===== src/rtl/neopixel_rx_if.sv =====
// Pixel-side bundle of the WS2812 receiver: raw data line in, decoded pixels and strobes out.
// NEOPIXEL_RX_PASSTHRU_EN adds the daisy-chain output dout.
interface neopixel_rx_if;
   logic        din;
   logic [23:0] color;
   logic [15:0] address;
   logic        pixel_valid;
   logic        frame_done;
   logic        overflow;
   logic        error;
`ifdef NEOPIXEL_RX_PASSTHRU_EN
   logic        dout;

   modport master (
      input  din,
      output color, address, pixel_valid, frame_done, overflow, error, dout
   );
   modport slave (
      output din,
      input  color, address, pixel_valid, frame_done, overflow, error, dout
   );
`else
   modport master (
      input  din,
      output color, address, pixel_valid, frame_done, overflow, error
   );
   modport slave (
      output din,
      input  color, address, pixel_valid, frame_done, overflow, error
   );
`endif
endinterface


===== src/rtl/neopixel_rx.sv =====
// WS2812 one-wire receiver: recovers {R,G,B} pixels and their frame index from a NeoPixel line.
// Optional NEOPIXEL_RX_PASSTHRU_EN drives bus.dout with the line once NUM_LEDS pixels are consumed.
module neopixel_rx #(
   parameter int unsigned NUM_LEDS   = 64,
   parameter int unsigned T_MIN_HIGH = 5,
   parameter int unsigned T_THRESH   = 15,
   parameter int unsigned T_MAX_HIGH = 30,
   parameter int unsigned T_RESET    = 1250
) (
   input  logic          clk,
   input  logic          rst,
   neopixel_rx_if.master bus
);
   localparam int unsigned HI_W = $clog2(T_MAX_HIGH + 2);
   localparam int unsigned LO_W = $clog2(T_RESET + 1);

   localparam logic [HI_W-1:0] HI_MIN  = HI_W'(T_MIN_HIGH);
   localparam logic [HI_W-1:0] HI_THR  = HI_W'(T_THRESH);
   localparam logic [HI_W-1:0] HI_MAX  = HI_W'(T_MAX_HIGH);
   localparam logic [HI_W-1:0] HI_ONE  = HI_W'(1);
   localparam logic [LO_W-1:0] LO_LAST = LO_W'(T_RESET - 1);
   localparam logic [LO_W-1:0] LO_ONE  = LO_W'(1);
   localparam logic [15:0]     IDX_N   = 16'(NUM_LEDS);

   typedef enum logic [1:0] {HUNT, IDLE, HIGH, LOW} state_t;

   state_t          state;
   logic            s1, s2, s3;
   logic [HI_W-1:0] hi_cnt;
   logic [LO_W-1:0] lo_cnt;
   logic [4:0]      bit_cnt;
   logic [23:0]     shreg;
   logic [15:0]     pix_idx;

   logic        rise, fall, bit_val;
   logic [23:0] sh_next;

   assign rise    = s2 & ~s3;
   assign fall    = ~s2 & s3;
   assign bit_val = (hi_cnt >= HI_THR);
   assign sh_next = {shreg[22:0], bit_val};

   always_ff @(posedge clk or posedge rst) begin
      if (rst) begin
         state           <= HUNT;
         s1              <= 1'b0;
         s2              <= 1'b0;
         s3              <= 1'b0;
         hi_cnt          <= '0;
         lo_cnt          <= '0;
         bit_cnt         <= '0;
         shreg           <= '0;
         pix_idx         <= '0;
         bus.color       <= '0;
         bus.address     <= '0;
         bus.pixel_valid <= 1'b0;
         bus.frame_done  <= 1'b0;
         bus.overflow    <= 1'b0;
         bus.error       <= 1'b0;
      end else begin
         s1 <= bus.din;
         s2 <= s1;
         s3 <= s2;
         bus.pixel_valid <= 1'b0;
         bus.frame_done  <= 1'b0;
         bus.error       <= 1'b0;

         case (state)
            HUNT: begin
               // Only a full reset gap re-arms the decoder; the aborted frame ends silently.
               if (s2) begin
                  lo_cnt <= '0;
               end else if (lo_cnt == LO_LAST) begin
                  lo_cnt       <= '0;
                  pix_idx      <= '0;
                  bus.overflow <= 1'b0;
                  state        <= IDLE;
               end else begin
                  lo_cnt <= lo_cnt + 1'b1;
               end
            end

            IDLE: begin
               if (rise) begin
                  hi_cnt  <= HI_ONE;
                  bit_cnt <= '0;
                  shreg   <= '0;
                  state   <= HIGH;
               end
            end

            HIGH: begin
               if (fall) begin
                  if (hi_cnt < HI_MIN || hi_cnt > HI_MAX) begin
                     bus.error <= 1'b1;
                     bit_cnt   <= '0;
                     shreg     <= '0;
                     lo_cnt    <= '0;
                     state     <= HUNT;
                  end else begin
                     shreg  <= sh_next;
                     lo_cnt <= LO_ONE;
                     state  <= LOW;
                     if (bit_cnt == 5'd23) begin
                        bit_cnt <= '0;
                        // Wire order is G,R,B; present as {R,G,B}.
                        if (pix_idx < IDX_N) begin
                           bus.color       <= {sh_next[15:8], sh_next[23:16], sh_next[7:0]};
                           bus.address     <= pix_idx;
                           bus.pixel_valid <= 1'b1;
                        end else begin
                           bus.overflow <= 1'b1;
                        end
                        if (pix_idx != 16'hFFFF) pix_idx <= pix_idx + 16'd1;
                     end else begin
                        bit_cnt <= bit_cnt + 5'd1;
                     end
                  end
               end else if (hi_cnt >= HI_MAX) begin
                  bus.error <= 1'b1;
                  bit_cnt   <= '0;
                  shreg     <= '0;
                  lo_cnt    <= '0;
                  state     <= HUNT;
               end else begin
                  hi_cnt <= hi_cnt + 1'b1;
               end
            end

            LOW: begin
               if (rise) begin
                  hi_cnt <= HI_ONE;
                  state  <= HIGH;
               end else if (lo_cnt == LO_LAST) begin
                  if (bit_cnt != '0)  bus.error      <= 1'b1;
                  if (pix_idx != '0)  bus.frame_done <= 1'b1;
                  pix_idx      <= '0;
                  bus.overflow <= 1'b0;
                  bit_cnt      <= '0;
                  shreg        <= '0;
                  lo_cnt       <= '0;
                  state        <= IDLE;
               end else begin
                  lo_cnt <= lo_cnt + 1'b1;
               end
            end

            default: state <= HUNT;
         endcase
      end
   end

`ifdef NEOPIXEL_RX_PASSTHRU_EN
   // pix_idx only reaches NUM_LEDS inside a live frame; HUNT/IDLE force the line quiet.
   assign bus.dout = s2 && (pix_idx >= IDX_N) && (state == HIGH || state == LOW);
`endif

endmodule

===== src/flat_wrapper.sv =====
// flat-port wrapper written by rule: the top's interface ports become plain ports
module neopixel_rx_flat 
#(
   parameter int unsigned NUM_LEDS   = 64,
   parameter int unsigned T_MIN_HIGH = 5,
   parameter int unsigned T_THRESH   = 15,
   parameter int unsigned T_MAX_HIGH = 30,
   parameter int unsigned T_RESET    = 1250
)
  (clk, rst, bus_din, bus_color, bus_address, bus_pixel_valid, bus_frame_done, bus_overflow, bus_error);
  neopixel_rx_if bus_i ();
  input  logic clk;
  input  logic rst;
  input wire logic [$bits(bus_i.din)-1:0] bus_din;
  output wire logic [$bits(bus_i.color)-1:0] bus_color;
  output wire logic [$bits(bus_i.address)-1:0] bus_address;
  output wire logic [$bits(bus_i.pixel_valid)-1:0] bus_pixel_valid;
  output wire logic [$bits(bus_i.frame_done)-1:0] bus_frame_done;
  output wire logic [$bits(bus_i.overflow)-1:0] bus_overflow;
  output wire logic [$bits(bus_i.error)-1:0] bus_error;
  assign bus_i.din = bus_din;
  assign bus_color = bus_i.color;
  assign bus_address = bus_i.address;
  assign bus_pixel_valid = bus_i.pixel_valid;
  assign bus_frame_done = bus_i.frame_done;
  assign bus_overflow = bus_i.overflow;
  assign bus_error = bus_i.error;
  neopixel_rx #(.NUM_LEDS(NUM_LEDS), .T_MIN_HIGH(T_MIN_HIGH), .T_THRESH(T_THRESH), .T_MAX_HIGH(T_MAX_HIGH), .T_RESET(T_RESET)) u_core (.clk(clk), .rst(rst), .bus(bus_i));
endmodule

===== config.mk =====
export PLATFORM = asap7
export DESIGN_NAME = neopixel_rx_flat
export DESIGN_NICKNAME = d
export VERILOG_FILES = /design/src/rtl/neopixel_rx_if.sv /design/src/rtl/neopixel_rx.sv /design/src/flat_wrapper.sv
export SDC_FILE = /design/constraint.sdc
export NUM_CORES = 1
export LEC_CHECK = 0
export ABC_AREA = 0
export ABC_CLOCK_PERIOD_IN_PS = 485
export BUFFER_PORTS_ARGS = -buffer_cell BUFx2_ASAP7_75t_R
export CAP_MARGIN = 20
export CORE_ASPECT_RATIO = 0.7
export CORE_UTILIZATION = 50
export CORNER = TC
export DETAILED_ROUTE_END_ITERATION = 12
export GPL_TIMING_DRIVEN = 0
export PLACE_DENSITY = 0.71
export SLEW_MARGIN = 20
export SYNTH_ARGS = -nofsm -noshare
export SYNTH_HDL_FRONTEND = slang
export SYNTH_SLANG_ARGS = --single-unit

===== constraint.sdc =====
# times in ps, capacitances in fF
create_clock -name clk -period 485 [get_ports clk]
set_input_delay 48.5 -clock clk [delete_from_list [all_inputs] [get_ports clk]]
set_output_delay 48.5 -clock clk [all_outputs]
set_load 3 [all_outputs]

===== asap7_excerpts/config.mk =====
# Excerpt of asap7/config.mk
# The design's config.mk overrides what is set with ?=.
export DONT_USE_CELLS          = *x1p*_ASAP7* *xp*_ASAP7*
export DONT_USE_CELLS          += SDF* ICG*
export IO_PLACER_H             ?= M4
export IO_PLACER_V             ?= M5
export PLACE_DENSITY ?= 0.60
export MIN_ROUTING_LAYER       ?= M2
export MIN_CLK_ROUTING_LAYER   ?= M4
export MAX_ROUTING_LAYER       ?= M7

===== asap7_excerpts/tech.lef =====
# Excerpt of asap7/lef/asap7_tech_1x_201209.lef
LAYER M1
  TYPE ROUTING ;
  DIRECTION VERTICAL ;
  PITCH 0.036 ;
  WIDTH 0.018 ;
END M1
LAYER M2
  TYPE ROUTING ;
  DIRECTION HORIZONTAL ;
  WIDTH 0.018 ;
  PITCH 0.045 0.036 ;
END M2
LAYER M3
  TYPE ROUTING ;
  DIRECTION VERTICAL ;
  PITCH 0.036 ;
  WIDTH 0.018 ;
END M3
LAYER M4
  TYPE ROUTING ;
  DIRECTION HORIZONTAL ;
  PITCH 0.048 ;
  WIDTH 0.024 ;
END M4
LAYER M5
  TYPE ROUTING ;
  DIRECTION VERTICAL ;
  PITCH 0.048 ;
  WIDTH 0.024 ;
END M5
LAYER M6
  TYPE ROUTING ;
  DIRECTION HORIZONTAL ;
  PITCH 0.064 ;
  WIDTH 0.032 ;
END M6
LAYER M7
  TYPE ROUTING ;
  DIRECTION VERTICAL ;
  PITCH 0.064 ;
  WIDTH 0.032 ;
  TYPE ROUTING ;
  DIRECTION VERTICAL ;
END M7
# Excerpt of asap7/lef/asap7sc7p5t_28_R_1x_220121a.lef
SITE asap7sc7p5t
  CLASS CORE ;
  SIZE 0.054 BY 0.270 ;
END asap7sc7p5t

===== asap7_excerpts/setRC.tcl =====
# Excerpt of asap7/setRC.tcl
# Resistance in kohm and capacitance in fF, per um of wire. Final timing uses extracted values instead.
set_layer_rc -layer M2 -resistance 4.62311E-02 -capacitance 1.84542E-01
set_layer_rc -layer M3 -resistance 3.63251E-02 -capacitance 1.53955E-01
set_layer_rc -layer M4 -resistance 2.03083E-02 -capacitance 1.89434E-01
set_layer_rc -layer M5 -resistance 1.93005E-02 -capacitance 1.71593E-01
set_layer_rc -layer M6 -resistance 1.18619E-02 -capacitance 1.76146E-01
set_layer_rc -layer M7 -resistance 1.25311E-02 -capacitance 1.47030E-01
set_wire_rc -signal -resistance 3.23151E-02 -capacitance 1.73323E-01
set_wire_rc -clock -resistance 5.13971E-02 -capacitance 1.44549E-01

===== asap7_excerpts/cells.lib =====
/* An excerpt, not the whole library; the values are those that the flow read. It holds, for a
   selection of cell families, the type with the most total area after synthesis (run 1). Some cells
   of the worst setup path after layout (run 1) are included. Delay tables are given for some arcs
   of that path, cut to the rows and columns near its slews and loads. Where several tables fit an
   arc's edges, the slowest sets its delay; tables that set no delay on this path are left out.
   Units and nominal conditions, the same in each file, are given once. Other cells, attributes and
   tables are omitted. */
/* asap7/lib/NLDM/asap7sc7p5t_AO_RVT_TT_nldm_211120.lib.gz */
library (asap7sc7p5t_AO_RVT_TT_nldm_211120) {
  delay_model : table_lookup;
  capacitive_load_unit (1,ff);
  leakage_power_unit : "1pW";
  time_unit : "1ps";
  voltage_unit : "1V";
  input_threshold_pct_fall : 50;
  input_threshold_pct_rise : 50;
  nom_temperature : 25;
  nom_voltage : 0.7;
  output_threshold_pct_fall : 50;
  output_threshold_pct_rise : 50;
  slew_lower_threshold_pct_fall : 10;
  slew_lower_threshold_pct_rise : 10;
  slew_upper_threshold_pct_fall : 90;
  slew_upper_threshold_pct_rise : 90;
  operating_conditions (PVT_0P7V_25C) {
    process : 1;
    temperature : 25;
    voltage : 0.7;
  }
  lu_table_template (delay_template_7x7_x1) {
    variable_1 : input_net_transition;
    variable_2 : total_output_net_capacitance;
  }
  cell (AO21x1_ASAP7_75t_R) {
    area : 0.08748;
    pin (Y) {
      direction : output;
      function : "(A1 * A2) + (B)";
      timing () {
        related_pin : "A1";
        timing_sense : positive_unate;
        timing_type : combinational;
        cell_fall (delay_template_7x7_x1) {
          index_1 ("5, 10, 20");
          index_2 ("0.72, 1.44");
          values ( \
            "19.7031, 22.7409", \
            "21.1685, 24.2102", \
            "24.4273, 27.4572" \
          );
        }
      }
    }
    pin (A1) {
      direction : input;
      capacitance : 0.556025;
    }
    pin (A2) {
      direction : input;
      capacitance : 0.57002;
    }
    pin (B) {
      direction : input;
      capacitance : 0.570737;
    }
  }
}
/* asap7/lib/NLDM/asap7sc7p5t_INVBUF_RVT_TT_nldm_220122.lib.gz */
library (asap7sc7p5t_INVBUF_RVT_TT_nldm_211120) {
  lu_table_template (delay_template_7x7_x1) {
    variable_1 : input_net_transition;
    variable_2 : total_output_net_capacitance;
  }
  cell (BUFx12f_ASAP7_75t_R) {
    area : 0.26244;
    pin (Y) {
      direction : output;
      function : "A";
      timing () {
        related_pin : "A";
        timing_sense : positive_unate;
        timing_type : combinational;
        cell_fall (delay_template_7x7_x1) {
          index_1 ("10, 20");
          index_2 ("5.76, 11.52");
          values ( \
            "18.1214, 20.4883", \
            "21.6225, 23.9807" \
          );
        }
      }
    }
    pin (A) {
      direction : input;
      capacitance : 2.34288;
    }
  }
  cell (INVx1_ASAP7_75t_R) {
    area : 0.04374;
    leakage_power () {
      value : 51.1588;
    }
    pin (Y) {
      direction : output;
      function : "!A";
    }
    pin (A) {
      direction : input;
      capacitance : 0.619928;
    }
  }
}
/* asap7/lib/NLDM/asap7sc7p5t_OA_RVT_TT_nldm_211120.lib.gz */
library (asap7sc7p5t_OA_RVT_TT_nldm_211120) {
  lu_table_template (delay_template_7x7_x1) {
    variable_1 : input_net_transition;
    variable_2 : total_output_net_capacitance;
  }
  cell (OAI21x1_ASAP7_75t_R) {
    area : 0.11664;
    pin (Y) {
      direction : output;
      function : "(!A1 * !A2) + (!B)";
      timing () {
        related_pin : "B";
        timing_sense : negative_unate;
        timing_type : combinational;
        when : "(!A1 * A2)";
        cell_rise (delay_template_7x7_x1) {
          index_1 ("10, 20");
          index_2 ("0.72, 1.44");
          values ( \
            "7.60253, 9.22537", \
            "10.0604, 12.2765" \
          );
        }
      }
    }
    pin (A1) {
      direction : input;
      capacitance : 1.1124;
    }
    pin (A2) {
      direction : input;
      capacitance : 0.952497;
    }
    pin (B) {
      direction : input;
      capacitance : 1.25069;
    }
  }
  cell (OAI22x1_ASAP7_75t_R) {
    area : 0.1458;
    leakage_power () {
      value : 175.944;
    }
    pin (Y) {
      direction : output;
      function : "(!A1 * !A2) + (!B1 * !B2)";
    }
    pin (A1) {
      direction : input;
      capacitance : 1.07027;
    }
    pin (A2) {
      direction : input;
      capacitance : 1.2082;
    }
    pin (B1) {
      direction : input;
      capacitance : 0.978748;
    }
    pin (B2) {
      direction : input;
      capacitance : 1.12179;
    }
  }
}
/* asap7/lib/NLDM/asap7sc7p5t_SEQ_RVT_TT_nldm_220123.lib */
library (asap7sc7p5t_SEQ_RVT_TT_nldm_220123) {
  cell (DFFASRHQNx1_ASAP7_75t_R) {
    area : 0.37908;
    leakage_power () {
      value : 288.555;
    }
    pin (QN) {
      direction : output;
      function : "IQN";
    }
    pin (CLK) {
      direction : input;
      capacitance : 0.462899;
    }
    pin (D) {
      direction : input;
      capacitance : 0.561679;
    }
    pin (RESETN) {
      direction : input;
      capacitance : 0.73979;
    }
    pin (SETN) {
      direction : input;
      capacitance : 1.07945;
    }
    ff (IQN,IQNN) {
      clear : "!SETN";
      clocked_on : "CLK";
      next_state : "!D";
      preset : "!RESETN";
    }
  }
}
/* asap7/lib/NLDM/asap7sc7p5t_SIMPLE_RVT_TT_nldm_211120.lib.gz */
library (asap7sc7p5t_SIMPLE_RVT_TT_nldm_211120) {
  lu_table_template (delay_template_7x7_x1) {
    variable_1 : input_net_transition;
    variable_2 : total_output_net_capacitance;
  }
  cell (AND2x2_ASAP7_75t_R) {
    area : 0.08748;
    leakage_power () {
      value : 149.786;
    }
    pin (Y) {
      direction : output;
      function : "(A * B)";
    }
    pin (A) {
      direction : input;
      capacitance : 0.483326;
    }
    pin (B) {
      direction : input;
      capacitance : 0.526322;
    }
  }
  cell (NAND2x1_ASAP7_75t_R) {
    area : 0.08748;
    leakage_power () {
      value : 91.2355;
    }
    pin (Y) {
      direction : output;
      function : "(!A) + (!B)";
    }
    pin (A) {
      direction : input;
      capacitance : 0.990183;
    }
    pin (B) {
      direction : input;
      capacitance : 0.990331;
    }
  }
  cell (OR5x1_ASAP7_75t_R) {
    area : 0.11664;
    pin (Y) {
      direction : output;
      function : "(A) + (B) + (C) + (D) + (E)";
      timing () {
        related_pin : "E";
        timing_sense : positive_unate;
        timing_type : combinational;
        cell_fall (delay_template_7x7_x1) {
          index_1 ("40, 80, 160");
          index_2 ("2.88, 5.76, 11.52");
          values ( \
            "63.4548, 75.3126, 95.836", \
            "68.4875, 80.4544, 101.062", \
            "75.1443, 87.3886, 108.389" \
          );
        }
      }
    }
    pin (A) {
      direction : input;
      capacitance : 0.516661;
    }
    pin (B) {
      direction : input;
      capacitance : 0.469667;
    }
    pin (C) {
      direction : input;
      capacitance : 0.468006;
    }
    pin (D) {
      direction : input;
      capacitance : 0.468636;
    }
    pin (E) {
      direction : input;
      capacitance : 0.505944;
    }
  }
}

== Cells and area after synthesis (run 1), for the excerpt's cell types ==
Instances and area
  DFFASRHQNx1: number 109, total area 41.320 um2
  OAI22x1: number 31, total area 4.520 um2
  NAND2x1: number 50, total area 4.374 um2
  INVx1: number 69, total area 3.018 um2
  OAI21x1: number 17, total area 1.983 um2
  AND2x2: number 20, total area 1.750 um2
  AO21x1: number 18, total area 1.575 um2
  BUFx12f: number 1, total area 0.262 um2
  OR5x1: number 2, total area 0.233 um2
  types not in the excerpt (27): number 174, total area 17.438 um2
  total: number 491, total area 76.472 um2

== Slew, load and delay along the final worst setup path (run 1) ==
With extracted wires. A load is pins plus wire; the timer also models wire resistance, so a delay can differ from the table's value at that load.
Start of the path
  path kind: flip-flop to flip-flop
  clock arrival at the launching flip-flop: 68.6 ps
Arcs
  DFFASRHQNx1: pins CLK -> QN, edges rise -> fall, input wire delay 0.0 ps, input slew 33.2 ps, fanout 5, output load 5.04 fF, cell delay 85.8 ps, arrival at the output 154.4 ps
  OR5x1: pins E -> Y, edges fall -> fall, input wire delay 0.8 ps, input slew 54.7 ps, fanout 5, output load 4.57 fF, cell delay 71.8 ps, arrival at the output 227.0 ps
  OR3x2: pins B -> Y, edges fall -> fall, input wire delay 0.9 ps, input slew 45.9 ps, fanout 6, output load 5.58 fF, cell delay 53.9 ps, arrival at the output 281.7 ps
  OR4x1: pins C -> Y, edges fall -> fall, input wire delay 0.2 ps, input slew 29.9 ps, fanout 2, output load 1.23 fF, cell delay 43.7 ps, arrival at the output 325.7 ps
  OA211x2: pins C -> Y, edges fall -> fall, input wire delay 0.1 ps, input slew 18.6 ps, fanout 1, output load 1.26 fF, cell delay 41.1 ps, arrival at the output 366.9 ps
  BUFx6f: pins A -> Y, edges fall -> fall, input wire delay 0.1 ps, input slew 14.6 ps, fanout 10, output load 10.63 fF, cell delay 23.6 ps, arrival at the output 390.6 ps
  BUFx12f: pins A -> Y, edges fall -> fall, input wire delay 1.3 ps, input slew 19.3 ps, fanout 10, output load 9.92 fF, cell delay 22.6 ps, arrival at the output 414.5 ps
  AO21x1: pins A1 -> Y, edges fall -> fall, input wire delay 1.6 ps, input slew 13.0 ps, fanout 1, output load 1.38 fF, cell delay 24.9 ps, arrival at the output 440.9 ps
  OAI21x1: pins B -> Y, edges fall -> rise, input wire delay 0.2 ps, input slew 15.0 ps, fanout 1, output load 0.81 fF, cell delay 9.1 ps, arrival at the output 450.1 ps
At the end point
  arrival time: 450.2 ps
  data required time: 535.0 ps
  setup slack: 84.8 ps

==> results of run 1 <==
## where the power goes
| group | internal (mW) | leakage, nW | total [mW] | switching (mW) |
|---|---|---|---|---|
| sequential | 0.145 | 15.4 | 0.146 | 0.000959 |
| clock | 0.0444 | 1.96 | 0.141 | 0.0963 |
| combinational | 0.00464 | 51.1 | 0.0200 | 0.0153 |
| total | 0.194 | 68.5 | 0.306 | 0.113 |
## placed cells by master (no fill, tap or decap), types with 3 or more instances in the layout
| master | netlist | layout |
|---|---|---|
| OR2x2 | 7 | 7 |
| TIEHIx1 | 1 | 109 |
| AO21x1 | 18 | 18 |
| OAI21x1 | 17 | 17 |
| AND3x1 | 18 | 18 |
| OA21x2 | 41 | 41 |
| OA211x2 | 6 | 6 |
| AND4x1 | 16 | 16 |
| BUFx6f | 3 | 3 |
| BUFx2 | 19 | 69 |
| OR4x1 | 7 | 7 |
| NAND2x1 | 50 | 50 |
| AOI21x1 | 8 | 8 |
| OAI22x1 | 31 | 31 |
| OR3x1 | 13 | 13 |
| NOR2x1 | 13 | 13 |
| BUFx4 | 0 | 9 |
| AO21x2 | 3 | 3 |
| AND2x2 | 20 | 20 |
| DFFASRHQNx1 | 109 | 109 |
| INVx1 | 69 | 68 |
| AND5x1 | 3 | 3 |
## worst paths after layout
check	startpoint	endpoint	slack, ps	cells after the start
min in group asynchronous	rst	u_core.bus.address[10]	12	3
worst min-delay path	bus_din	u_core.s1	8	3
worst max register to register	u_core.pix_idx[4]	u_core.pix_idx[13]	85	8
max in group asynchronous	rst	u_core.lo_cnt[9]	351	5
worst max-delay path	u_core.pix_idx[4]	u_core.pix_idx[13]	85	8
worst min register to register	u_core.s1	u_core.s2	46	1
## worst reg2reg max path: cells and delay by family, from the launching register on
kind / cells / stage delay [ps]
buffers and inverters: 2 / 48
flip-flops: 1 / 86
AND/OR/NAND/NOR: 3 / 171
AO/OA/AOI/OAI: 3 / 77
## state kept, by name (all words and copies together) (netlist names), 2 cells and up
name	count
u_core.bit_cnt	5
u_core.hi_cnt	5
u_core.shreg	23
u_core.bus.address	16
u_core.lo_cnt	11
u_core.pix_idx	16
u_core.state	2
u_core.bus.color	24
## stage by stage
step	util	hold WS, ps	setup slack (ps)
final	0.594	7.88	84.8
after global routing	0.594	2.67	74.9
after CTS	0.594	6.34	87.3
after detailed placement	0.579	47.5	90.7
after global placement	0.574	47.0	51.6
after floorplan	-	38.1	114
## logic make-up (layout without fill, tap and decap cells)
group | after synthesis | in the layout | synth area share
DFF | 109 | 109 | 0.540
AOI/OAI and AO/OA | 133 | 133 | 0.204
and+or+nand+nor | 153 | 153 | 0.184
xor gates and xnor gates | 1 | 1 | 0.00210
other | 1 | 109 | 0.000572
buffers and inverters | 94 | 161 | 0.0698
## routing by layer
layer	vias to the layer above	track usage
M1	1890	-
M2	2915	0.199
M3	298	0.160
M4	37	0.0253
M5	0	0.0190
M6	0	0
M7	-	0
## final cells by class
| cell class | count | share of cell area |
|---|---|---|
| Inverter | 69 | 0.0341 |
| Tie cell | 109 | 0.0531 |
| Sequential cell | 109 | 0.460 |
| Clock buffer | 10 | 0.0110 |
| Tap cell | 76 | 0.0247 |
| Buffer | 25 | 0.0258 |
| Clock inverter | 6 | 0.0118 |
| Multi-Input combinational cell | 287 | 0.331 |
| Timing Repair Buffer | 51 | 0.0482 |
==> summary.md, run 1 <==
| Metric | Value |
|---|---|
| Global-route usage over all layers | `0.0819` |
| Area contributors post-synth | `DFFASRHQNx1 (54%), OAI22x1 (5.9%), NAND2x1 (5.7%)` |
| Die Y | `approximately 12 um` |
| M4 wire length | `roughly 120 um` |
| Synth Register Bits | `109` |
| Worst Setup Start Kind | `flop` |
| DR top layer | `M5` |
| Initial DRC Count | `143` |
| Post-Syn Instances | `491` |
| Post_cts resized | `0` |
| Worst hold path type | `in2reg` |
| DP HPWL | `964 um` |
| H-tree depth | `3` |
| CP max stage delay | `86 ps` |
| Leak Pwr | `about 69 nW` |
| CTS Root Cell | `BUFx4` |
| CP top delay family | `simple AND/OR/NAND/NOR gates` |
| Share of layout cells above drive strength 1 | `0.264` |
| Num CTS Buffers | `9` |
| Predominant post-synthesis flop cell | `DFFASRHQNx1` |
| Synthesized cell area | `76.5 um^2` |
| CTS Hold Bufs | `3` |
| Vias in the first global route | `4615` |
| Final setup fails | `0` |
| Routed vias | `5140` |
| Setup TNS Final | `0 ps` |
| Residual DRC | `0` |
| First-pass GRT wire length | `2.23 mm` |
| P&R area growth vs syn | `17.5%` |
| Fill cells | `798` |
| Clock Tree Buf Depth | `2` |
| Worst EP arrival | `450 ps` |
| Crit-path slowest cell | `DFFASRHQNx1` |
| Worst Tran Pin Value | `103 ps` |
| Fin nets | `664` |
| Core Area | `151 um^2` |
| Die ar. | `207 um^2` |
| ANT nets after route | `0` |
| Slew headroom | `0.678` |
| Commonest cells in the netlist | `DFFASRHQNx1 (109), INVx1 (69), NAND2x1 (50), OA21x2 (41), OAI22x1 (31)` |
| Max Cap Viol | `0` |
| Final clock skew | `6.08 ps` |
| CP Cell Sequence | `OR5x1, OR3x2, OR4x1, OA211x2, BUFx6f, BUFx12f, AO21x1, OAI21x1` |
| Data required time of the worst path | `535 ps` |
| Crit path kind | `reg2reg` |
| Final Instance Count excl. Fillers | `around 740` |
| Share of the synthesized area in the top cell type | `0.540` |
| Register area | `41.3 um^2` |
| Post-CTS Setup Inserts | `0` |
| Design Power | `306 uW` |
| RSZ-0062 raised after global routing | `no` |
| Fin area | `89.8 um^2` |
| Sequential area share after synthesis | `0.540` |
| Pwr Density | `3410 mW/mm^2` |
| Via/cell ratio | `between 6 and 7` |
| Total Wirelength | `1.33 mm` |
| Initial core utilization | `0.506` |
| I/O Buffers | `46` |
| Skew-Pair Late Insertion Delay | `71 ps` |
| Number of I/O pins | `47` |
| N_diodes | `0` |
| Multi-input logic area | `29.8 um^2` |
| Largest net degree at the start of global routing | `45` |
| Max Transition Viols Final | `0` |
| Post-synthesis async set-or-reset flop share | `1.00` |
| Die X | `roughly 17 um` |
| WL M3 | `644 um` |
| Mean Syn Cell Area | `between 0.15 and 0.2 um^2` |
| TritonCTS clock tree | `built` |
| Worst vdd ir | `1.39 mV` |
| Peak Freq | `approximately 2.5 GHz` |
| Buf/Inv on CP | `2` |
| Clk slew on worst S/H paths | `33 ps` |
| CP Max Fanout | `10` |
| Cell with the most instances after synthesis | `DFFASRHQNx1` |
| DR pass1 iterations | `4` |
| Post-route minimum period | `400 ps` |
| Setup crit end kind | `flop` |
| Status | `complete, no violations` |
| Final period util | `0.825` |
| RD Place Congestion | `0.543` |
| Post-synth top area cell | `DFFASRHQNx1` |
| Rows | `38` |
| Drt wl/cell | `1.79 um` |
| Final Hold Vio Count | `0` |
| Placed instance count | `~720` |
| CTS Sinks | `109` |
| Ys Warns | `1` |
| Placed cell area | `87.6 um^2` |
| Grt ovf | `0` |
| Wl on M2 | `535 um` |
| Synth unique cells | `36` |
No activity file was read; power rests on OpenSTA's default activity.
==> run 2: changes to the inputs <==
Settings changed: ABC_AREA 0 to 1, ABC_CLOCK_PERIOD_IN_PS 485 to 395.
Clock period 485 ps to 395 ps, I/O delays scaled along.
==> summary.md, run 2 <==
| Metric | Value |
|---|---|
| Most frequent cells in the layout | `DFFASRHQNx1 (109), TIEHIx1 (109), INVx1 (92), OAI21x1 (81), BUFx2 (60)` |
| Die X | `17.5 um` |
| Final setup fails | `0` |
| Pwr Density | `7420 mW/mm^2` |
| N_diodes | `0` |
| Data required time of the worst path | `445 ps` |
| Synth Register Bits | `109` |
| Final Hold Vio Count | `0` |
| Max Cap Viol | `0` |
| TritonCTS clock tree | `built` |
| Fin nets | `740` |
| Die Y | `12.8 um` |
| Post-route minimum period | `366 ps` |
| Post-CTS Setup Inserts | `0` |
| CTS Sinks | `109` |
| Crit path kind | `reg2reg` |
| Post-Syn Instances | `564` |
| Most flops, register | `u_core.bus.color` |
| Status | `complete, no violations` |
| Design Power | `725 uW` |
| Slew headroom | `0.741` |
| Initial core utilization | `0.516` |
| Cell with the most instances after synthesis | `DFFASRHQNx1` |
| Area contributors post-synth | `DFFASRHQNx1 (49%), OAI21x1 (11%), NAND2x1 (5.5%)` |
| Rows | `39` |
| Clock Tree Buf Depth | `2` |
| Commonest cells in the netlist | `DFFASRHQNx1 (109), INVx1 (93), OAI21x1 (81), NAND2x1 (53), NOR2x1 (48)` |
| Worst Setup Start Kind | `flop` |
| CTS Root Cell | `BUFx4` |
| Switching share of total power | `0.480` |
| ANT nets after route | `0` |
| Num CTS Buffers | `9` |
| Post-synthesis async set-or-reset flop share | `1.00` |
| Peak Freq | `~2.7 GHz` |
| Via/cell ratio | `6.52` |
| RSZ-0062 raised after global routing | `no` |
| Largest net degree at the start of global routing | `37` |
| CP Max Fanout | `10` |
| H-tree depth | `3` |
| Sequential area share after synthesis | `0.492` |
| Die ar. | `between 200 and 250 um^2` |
| Max reg flops | `24` |
| DP HPWL | `1.06 mm` |
| Ys Warns | `1` |
| First-pass GRT wire length | `2.33 mm` |
| Drt wl/cell | `around 1.7 um` |
| P&R area growth vs syn | `16.5%` |
| Leak Pwr | `between 60 and 70 nW` |
| Share of layout cells above drive strength 1 | `0.195` |
| Core Area | `between 150 and 200 um^2` |
| Predominant post-synthesis flop cell | `DFFASRHQNx1` |
| Clk slew on worst S/H paths | `about 33 ps` |
| Synthesized cell area | `~84 um^2` |
| Fill cells | `~850` |
| Total Wirelength | `between 1 and 1.5 mm` |
| Worst hold path type | `in2async` |
| Final clock skew | `between 7 and 8 ps` |
| Initial DRC Count | `95` |
| Mean Syn Cell Area | `0.149 um^2` |
| Global-route usage over all layers | `0.0791` |
| Post-synth top area cell | `DFFASRHQNx1` |
| Residual DRC | `0` |
| Grt ovf | `0` |
| Routed vias | `approximately 5300` |
| Sw Pwr | `348 uW` |
| Cell Int Power | `377 uW` |
| Regs by FF count | `u_core.bus.color (24), u_core.shreg (23)` |
| Synth unique cells | `31` |
| Gate power share | `0.440` |
| Skew-Pair Late Insertion Delay | `71 ps` |
| RD Place Congestion | `0.573` |
| I/O Buffers | `46` |
| Place WS | `30.2 ps` |
| Worst Tran Pin Value | `82.9 ps` |
| Sequential cell fraction of total power | `0.315` |
| Final period util | `0.927` |
| Clock share of power | `0.244` |
| Setup crit end kind | `flop` |
| Worst vdd ir | `approximately 2.8 mV` |
| Setup ws final | `28.8 ps` |
| DR pass1 iterations | `3` |
| Number of I/O pins | `47` |
| Max Transition Viols Final | `0` |
| Vias in the first global route | `4911` |
| Share of the synthesized area in the top cell type | `0.492` |
| Worst EP arrival | `416 ps` |
run 2: cell types whose count changed after synthesis, moves of 7 or more:
cell     delta
OAI21x1    +64
AO21x1      -8
AND4x1     -10
NOR2x1     +35
AND2x2      +8
NAND3x1     +7
OA21x2     -38
BUFx3       +8
OAI22x1     -7
BUFx2      -10
INVx1      +24
OR4x1       -7
run 2: what timing repair did:
| item | in CTS | in global routing |
|---|---|---|
| hold buffers | 5 | 0 |
| endpoints found under the hold margin | 21 | 0 |
| resized for setup | 0 | 0 |
run 2: path summary, 6_finish.rpt:
check                                 from                endpoint  slack (ps)  cells past startpoint
max in group asynchronous              rst               u_core.s3         252                      7
setup / recovery           u_core.state[1]       u_core.pix_idx[2]          29                      9
min in group clk                   bus_din               u_core.s1          15                      4
hold / removal                         rst  u_core.bus.address[11]           7                      4
setup reg to reg           u_core.state[1]       u_core.pix_idx[2]          29                      9
hold reg to reg                  u_core.s1               u_core.s2          47                      1
run 2: cell type report:
type | count | area, um^2 | share of cell area
inverter | 98 | 4.46 | 0.0456
tie | 109 | 4.77 | 0.0488
sequential | 109 | 41.3 | 0.423
tap | 78 | 2.27 | 0.0233
timing repair buffer | 54 | 4.68 | 0.0479
clock inverter | 7 | 1.18 | 0.0121
multi-input combinational | 334 | 35.9 | 0.367
clock buffer | 9 | 0.919 | 0.00940
buffer | 22 | 2.29 | 0.0234
run 2: per-layer routing:
layer | wire length [um] | track usage | vias to the layer above
M1 | - | - | 2035
M2 | 594 | 0.200 | 3025
M3 | 656 | 0.149 | 244
M4 | 105 | 0.0238 | 39
M5 | 32 | 0.0182 | 0
M6 | 0 | 0 | 0
M7 | 0 | 0 | -
run 2: stage by stage:
stage,instance area [um^2],cells,setup TNS (ps),hold slack (ps),util
after floorplan,88.7,672,0,29.1,-
after global placement,94.3,796,-3087,44.9,0.580
after detailed placement,95.3,799,0,45.0,0.586
after CTS,97.8,820,0,6.29,0.601
after global routing,97.8,820,0,3.46,0.601
final,97.8,820,0,7.44,0.601
run 2: power by group through the flow:
| stage | logic (mW) | clock network (mW) | registers, mW |
|---|---|---|---|
| 2_1_floorplan | 0.285 | 0 | 0.235 |
| 3_3_place_gp | 0.311 | 0 | 0.236 |
| 3_5_place_dp | 0.319 | 0 | 0.236 |
| 4_1_cts | 0.320 | 0.180 | 0.229 |
| 5_1_grt | 0.336 | 0.189 | 0.230 |
| 6_report | 0.319 | 0.177 | 0.229 |
run 2: critical path, stage by stage, from the launching register on:
cell and delay, ps:
DFFASRHQNx1 87, INVx4 22, NAND2x2 34, INVx2 38, AOI21x1 30, NOR2x1 18, NAND2x1 45, BUFx4f 43
OAI21x1 15, OAI21x1 10
run 2: cell families (layout without fill, tap and decap cells):
group           after synthesis  in the layout  share of synthesized area
other cells                   1            109                   0.000521
xor+xnor                      6              6                     0.0115
compound gates              137            137                      0.196
flops                       109            109                      0.492
simple gates                191            191                      0.220
buf+inv                     120            190                     0.0799
==> run 3: changes to the inputs <==
Settings changed: SETUP_SLACK_MARGIN set to 40.0.
==> summary.md, run 3 (synthesized netlist as in run 2, its figures left out) <==
| Metric | Value |
|---|---|
| Via/cell ratio | `6.48` |
| Leak Pwr | `70.8 nW` |
| Status | `complete, no violations` |
| Skew-Pair Late Insertion Delay | `71 ps` |
| Data required time of the worst path | `446 ps` |
| Max reg flops | `24` |
| DR pass1 iterations | `3` |
| Sequential cell fraction of total power | `0.308` |
| Sw Pwr | `351 uW` |
| Number of I/O pins | `47` |
| Clock Tree Buf Depth | `2` |
| TritonCTS clock tree | `built` |
| Slew headroom | `0.753` |
| Cell mode on critical path | `NOR2x1` |
| Worst Setup Start Kind | `flop` |
| Reg-to-reg setup timing slack | `55 ps` |
| Worst hold path type | `in2async` |
| Num CTS Buffers | `9` |
| DP HPWL | `1.06 mm` |
| RD Place Congestion | `0.573` |
| Clock share of power | `0.243` |
| Final period util | `0.861` |
| Die Y | `between 10 and 15 um` |
| Wl on M2 | `594 um` |
| ANT nets after route | `0` |
| Clk slew on worst S/H paths | `about 34 ps` |
| Largest net degree at the start of global routing | `37` |
| Initial DRC Count | `82` |
| Final Hold Vio Count | `0` |
| Routed vias | `5353` |
| I/O Buffers | `46` |
| WL M3 | `about 670 um` |
| Switching share of total power | `0.479` |
| Design Power | `733 uW` |
| Peak Freq | `2.94 GHz` |
| Setup crit end kind | `flop` |
| Share of layout cells above drive strength 1 | `0.205` |
| Die ar. | `225 um^2` |
| Max Transition Viols Final | `0` |
| CP Cell Sequence | `INVx2, NOR2x1, INVx1, NOR2x1, INVx1, NOR2x1, NAND3x2, BUFx3, NAND2x1, OAI21x1` |
| Worst Tran Pin Value | `79.0 ps` |
| Placed cell area | `95.3 um^2` |
| Crit-path slowest cell | `DFFASRHQNx1` |
| Rows | `39` |
| CTS Root Cell | `BUFx4` |
| Total Wirelength | `~1.4 mm` |
| R2r worst-path depth | `10` |
| P&R area growth vs syn | `17.3%` |
| Die X | `17.5 um` |
| Post-route minimum period | `340 ps` |
| RSZ-0062 raised after global routing | `no` |
| N_diodes | `0` |
| Vias in the first global route | `slightly below 5000` |
| M4 wire length | `113 um` |
| Grt ovf | `0` |
| Most flops, register | `u_core.bus.color` |
| Global-route usage over all layers | `0.0791` |
| Final clock skew | `7.11 ps` |
| CP max stage delay | `around 81 ps` |
| CP Max Fanout | `10` |
| H-tree depth | `3` |
| Regs by FF count | `u_core.bus.color (24), u_core.shreg (23)` |
| Core Area | `163 um^2` |
| Worst vdd ir | `2.79 mV` |
| Crit path kind | `reg2reg` |
| Initial core utilization | `0.516` |
| Drt wl/cell | `1.70 um` |
| Residual DRC | `0` |
| Fin area | `98.5 um^2` |
| Fin nets | `746` |
| CTS Sinks | `~110` |
| First-pass GRT wire length | `2.33 mm` |
| Cell Int Power | `382 uW` |
| Max Cap Viol | `0` |
| Pwr Density | `7440 mW/mm^2` |
| Final setup fails | `0` |
| Worst EP arrival | `391 ps` |
| Most frequent cells in the layout | `DFFASRHQNx1 (109), TIEHIx1 (109), INVx1 (92), OAI21x1 (81), BUFx2 (60)` |
| Gate power share | `0.450` |
[run 3: cell types whose count changed in the layout (fill, tap and decap cells not counted)]
cell     previous run  this run
NAND3x1             7         6
NAND2x2             3         4
BUFx3               8        14
NAND2x1            53        52
NAND3x2             1         2
[run 3: through the flow]
stage                     std cells  worst slack, ps  utilization  TNS [ps]  hold slack [ps]
final                           826             54.9        0.606         0             7.21
after global routing            826             40.9        0.606         0             3.46
after CTS                       821             43.3        0.602         0             6.29
after detailed placement        799             30.2        0.586         0             45.0
after global placement          796            -35.8        0.580     -3087             44.9
after floorplan                 672             64.7            -         0             29.1
[run 3: critical path: cells and delay by family (launching register included)]
| kind | cells | cell delay, ps |
|---|---|---|
| DFF | 1 | 81 |
| buffers and inverters | 4 | 96 |
| AOI/OAI and AO/OA | 1 | 10 |
| and+or+nand+nor | 5 | 127 |
[run 3: metal layers]
metal	part of all wire	global-route usage	vias to the layer above
M5	0.022	0.0182	0
M3	0.47	0.149	240
M7	0	0	-
M4	0.080	0.0238	37
M1	-	-	2046
M6	0	0	0
M2	0.42	0.199	3030
[run 3: path summary, 6_finish.rpt]
path,start,endpoint
setup / recovery,u_core.s2,u_core.bus.color[0]
max in group asynchronous,rst,u_core.s3
min in group clk,bus_din,u_core.s1
hold / removal,rst,u_core.bus.address[11]
hold reg to reg,u_core.s1,u_core.s2
setup reg to reg,u_core.s2,u_core.bus.color[0]
[run 3: power by group through the flow]
stage | Combinational, mW | Sequential (mW) | Clock (mW)
after floorplan | 0.285 | 0.235 | 0
after global placement | 0.311 | 0.236 | 0
after detailed placement | 0.319 | 0.236 | 0
after CTS | 0.324 | 0.228 | 0.180
after global routing | 0.347 | 0.226 | 0.189
final | 0.330 | 0.225 | 0.178
[run 3: area by class of cell]
cell class	count	area, um^2
fillers	845	64.2
flip-flops and latches	109	41.3
multi-input cells	334	36.1
repair buffers	60	5.21
tie cells	109	4.77
inverters	98	4.46
plain buffers	22	2.29
well taps	78	2.27
clock inverters	7	1.18
clock buffers	9	0.919
[run 3: repair_timing]
action	in CTS	in global routing
hold buffers	5	0
endpoints found under the hold margin	21	0
gates resized for setup	0	2
setup endpoints to repair	35	49
setup buffers	1	5
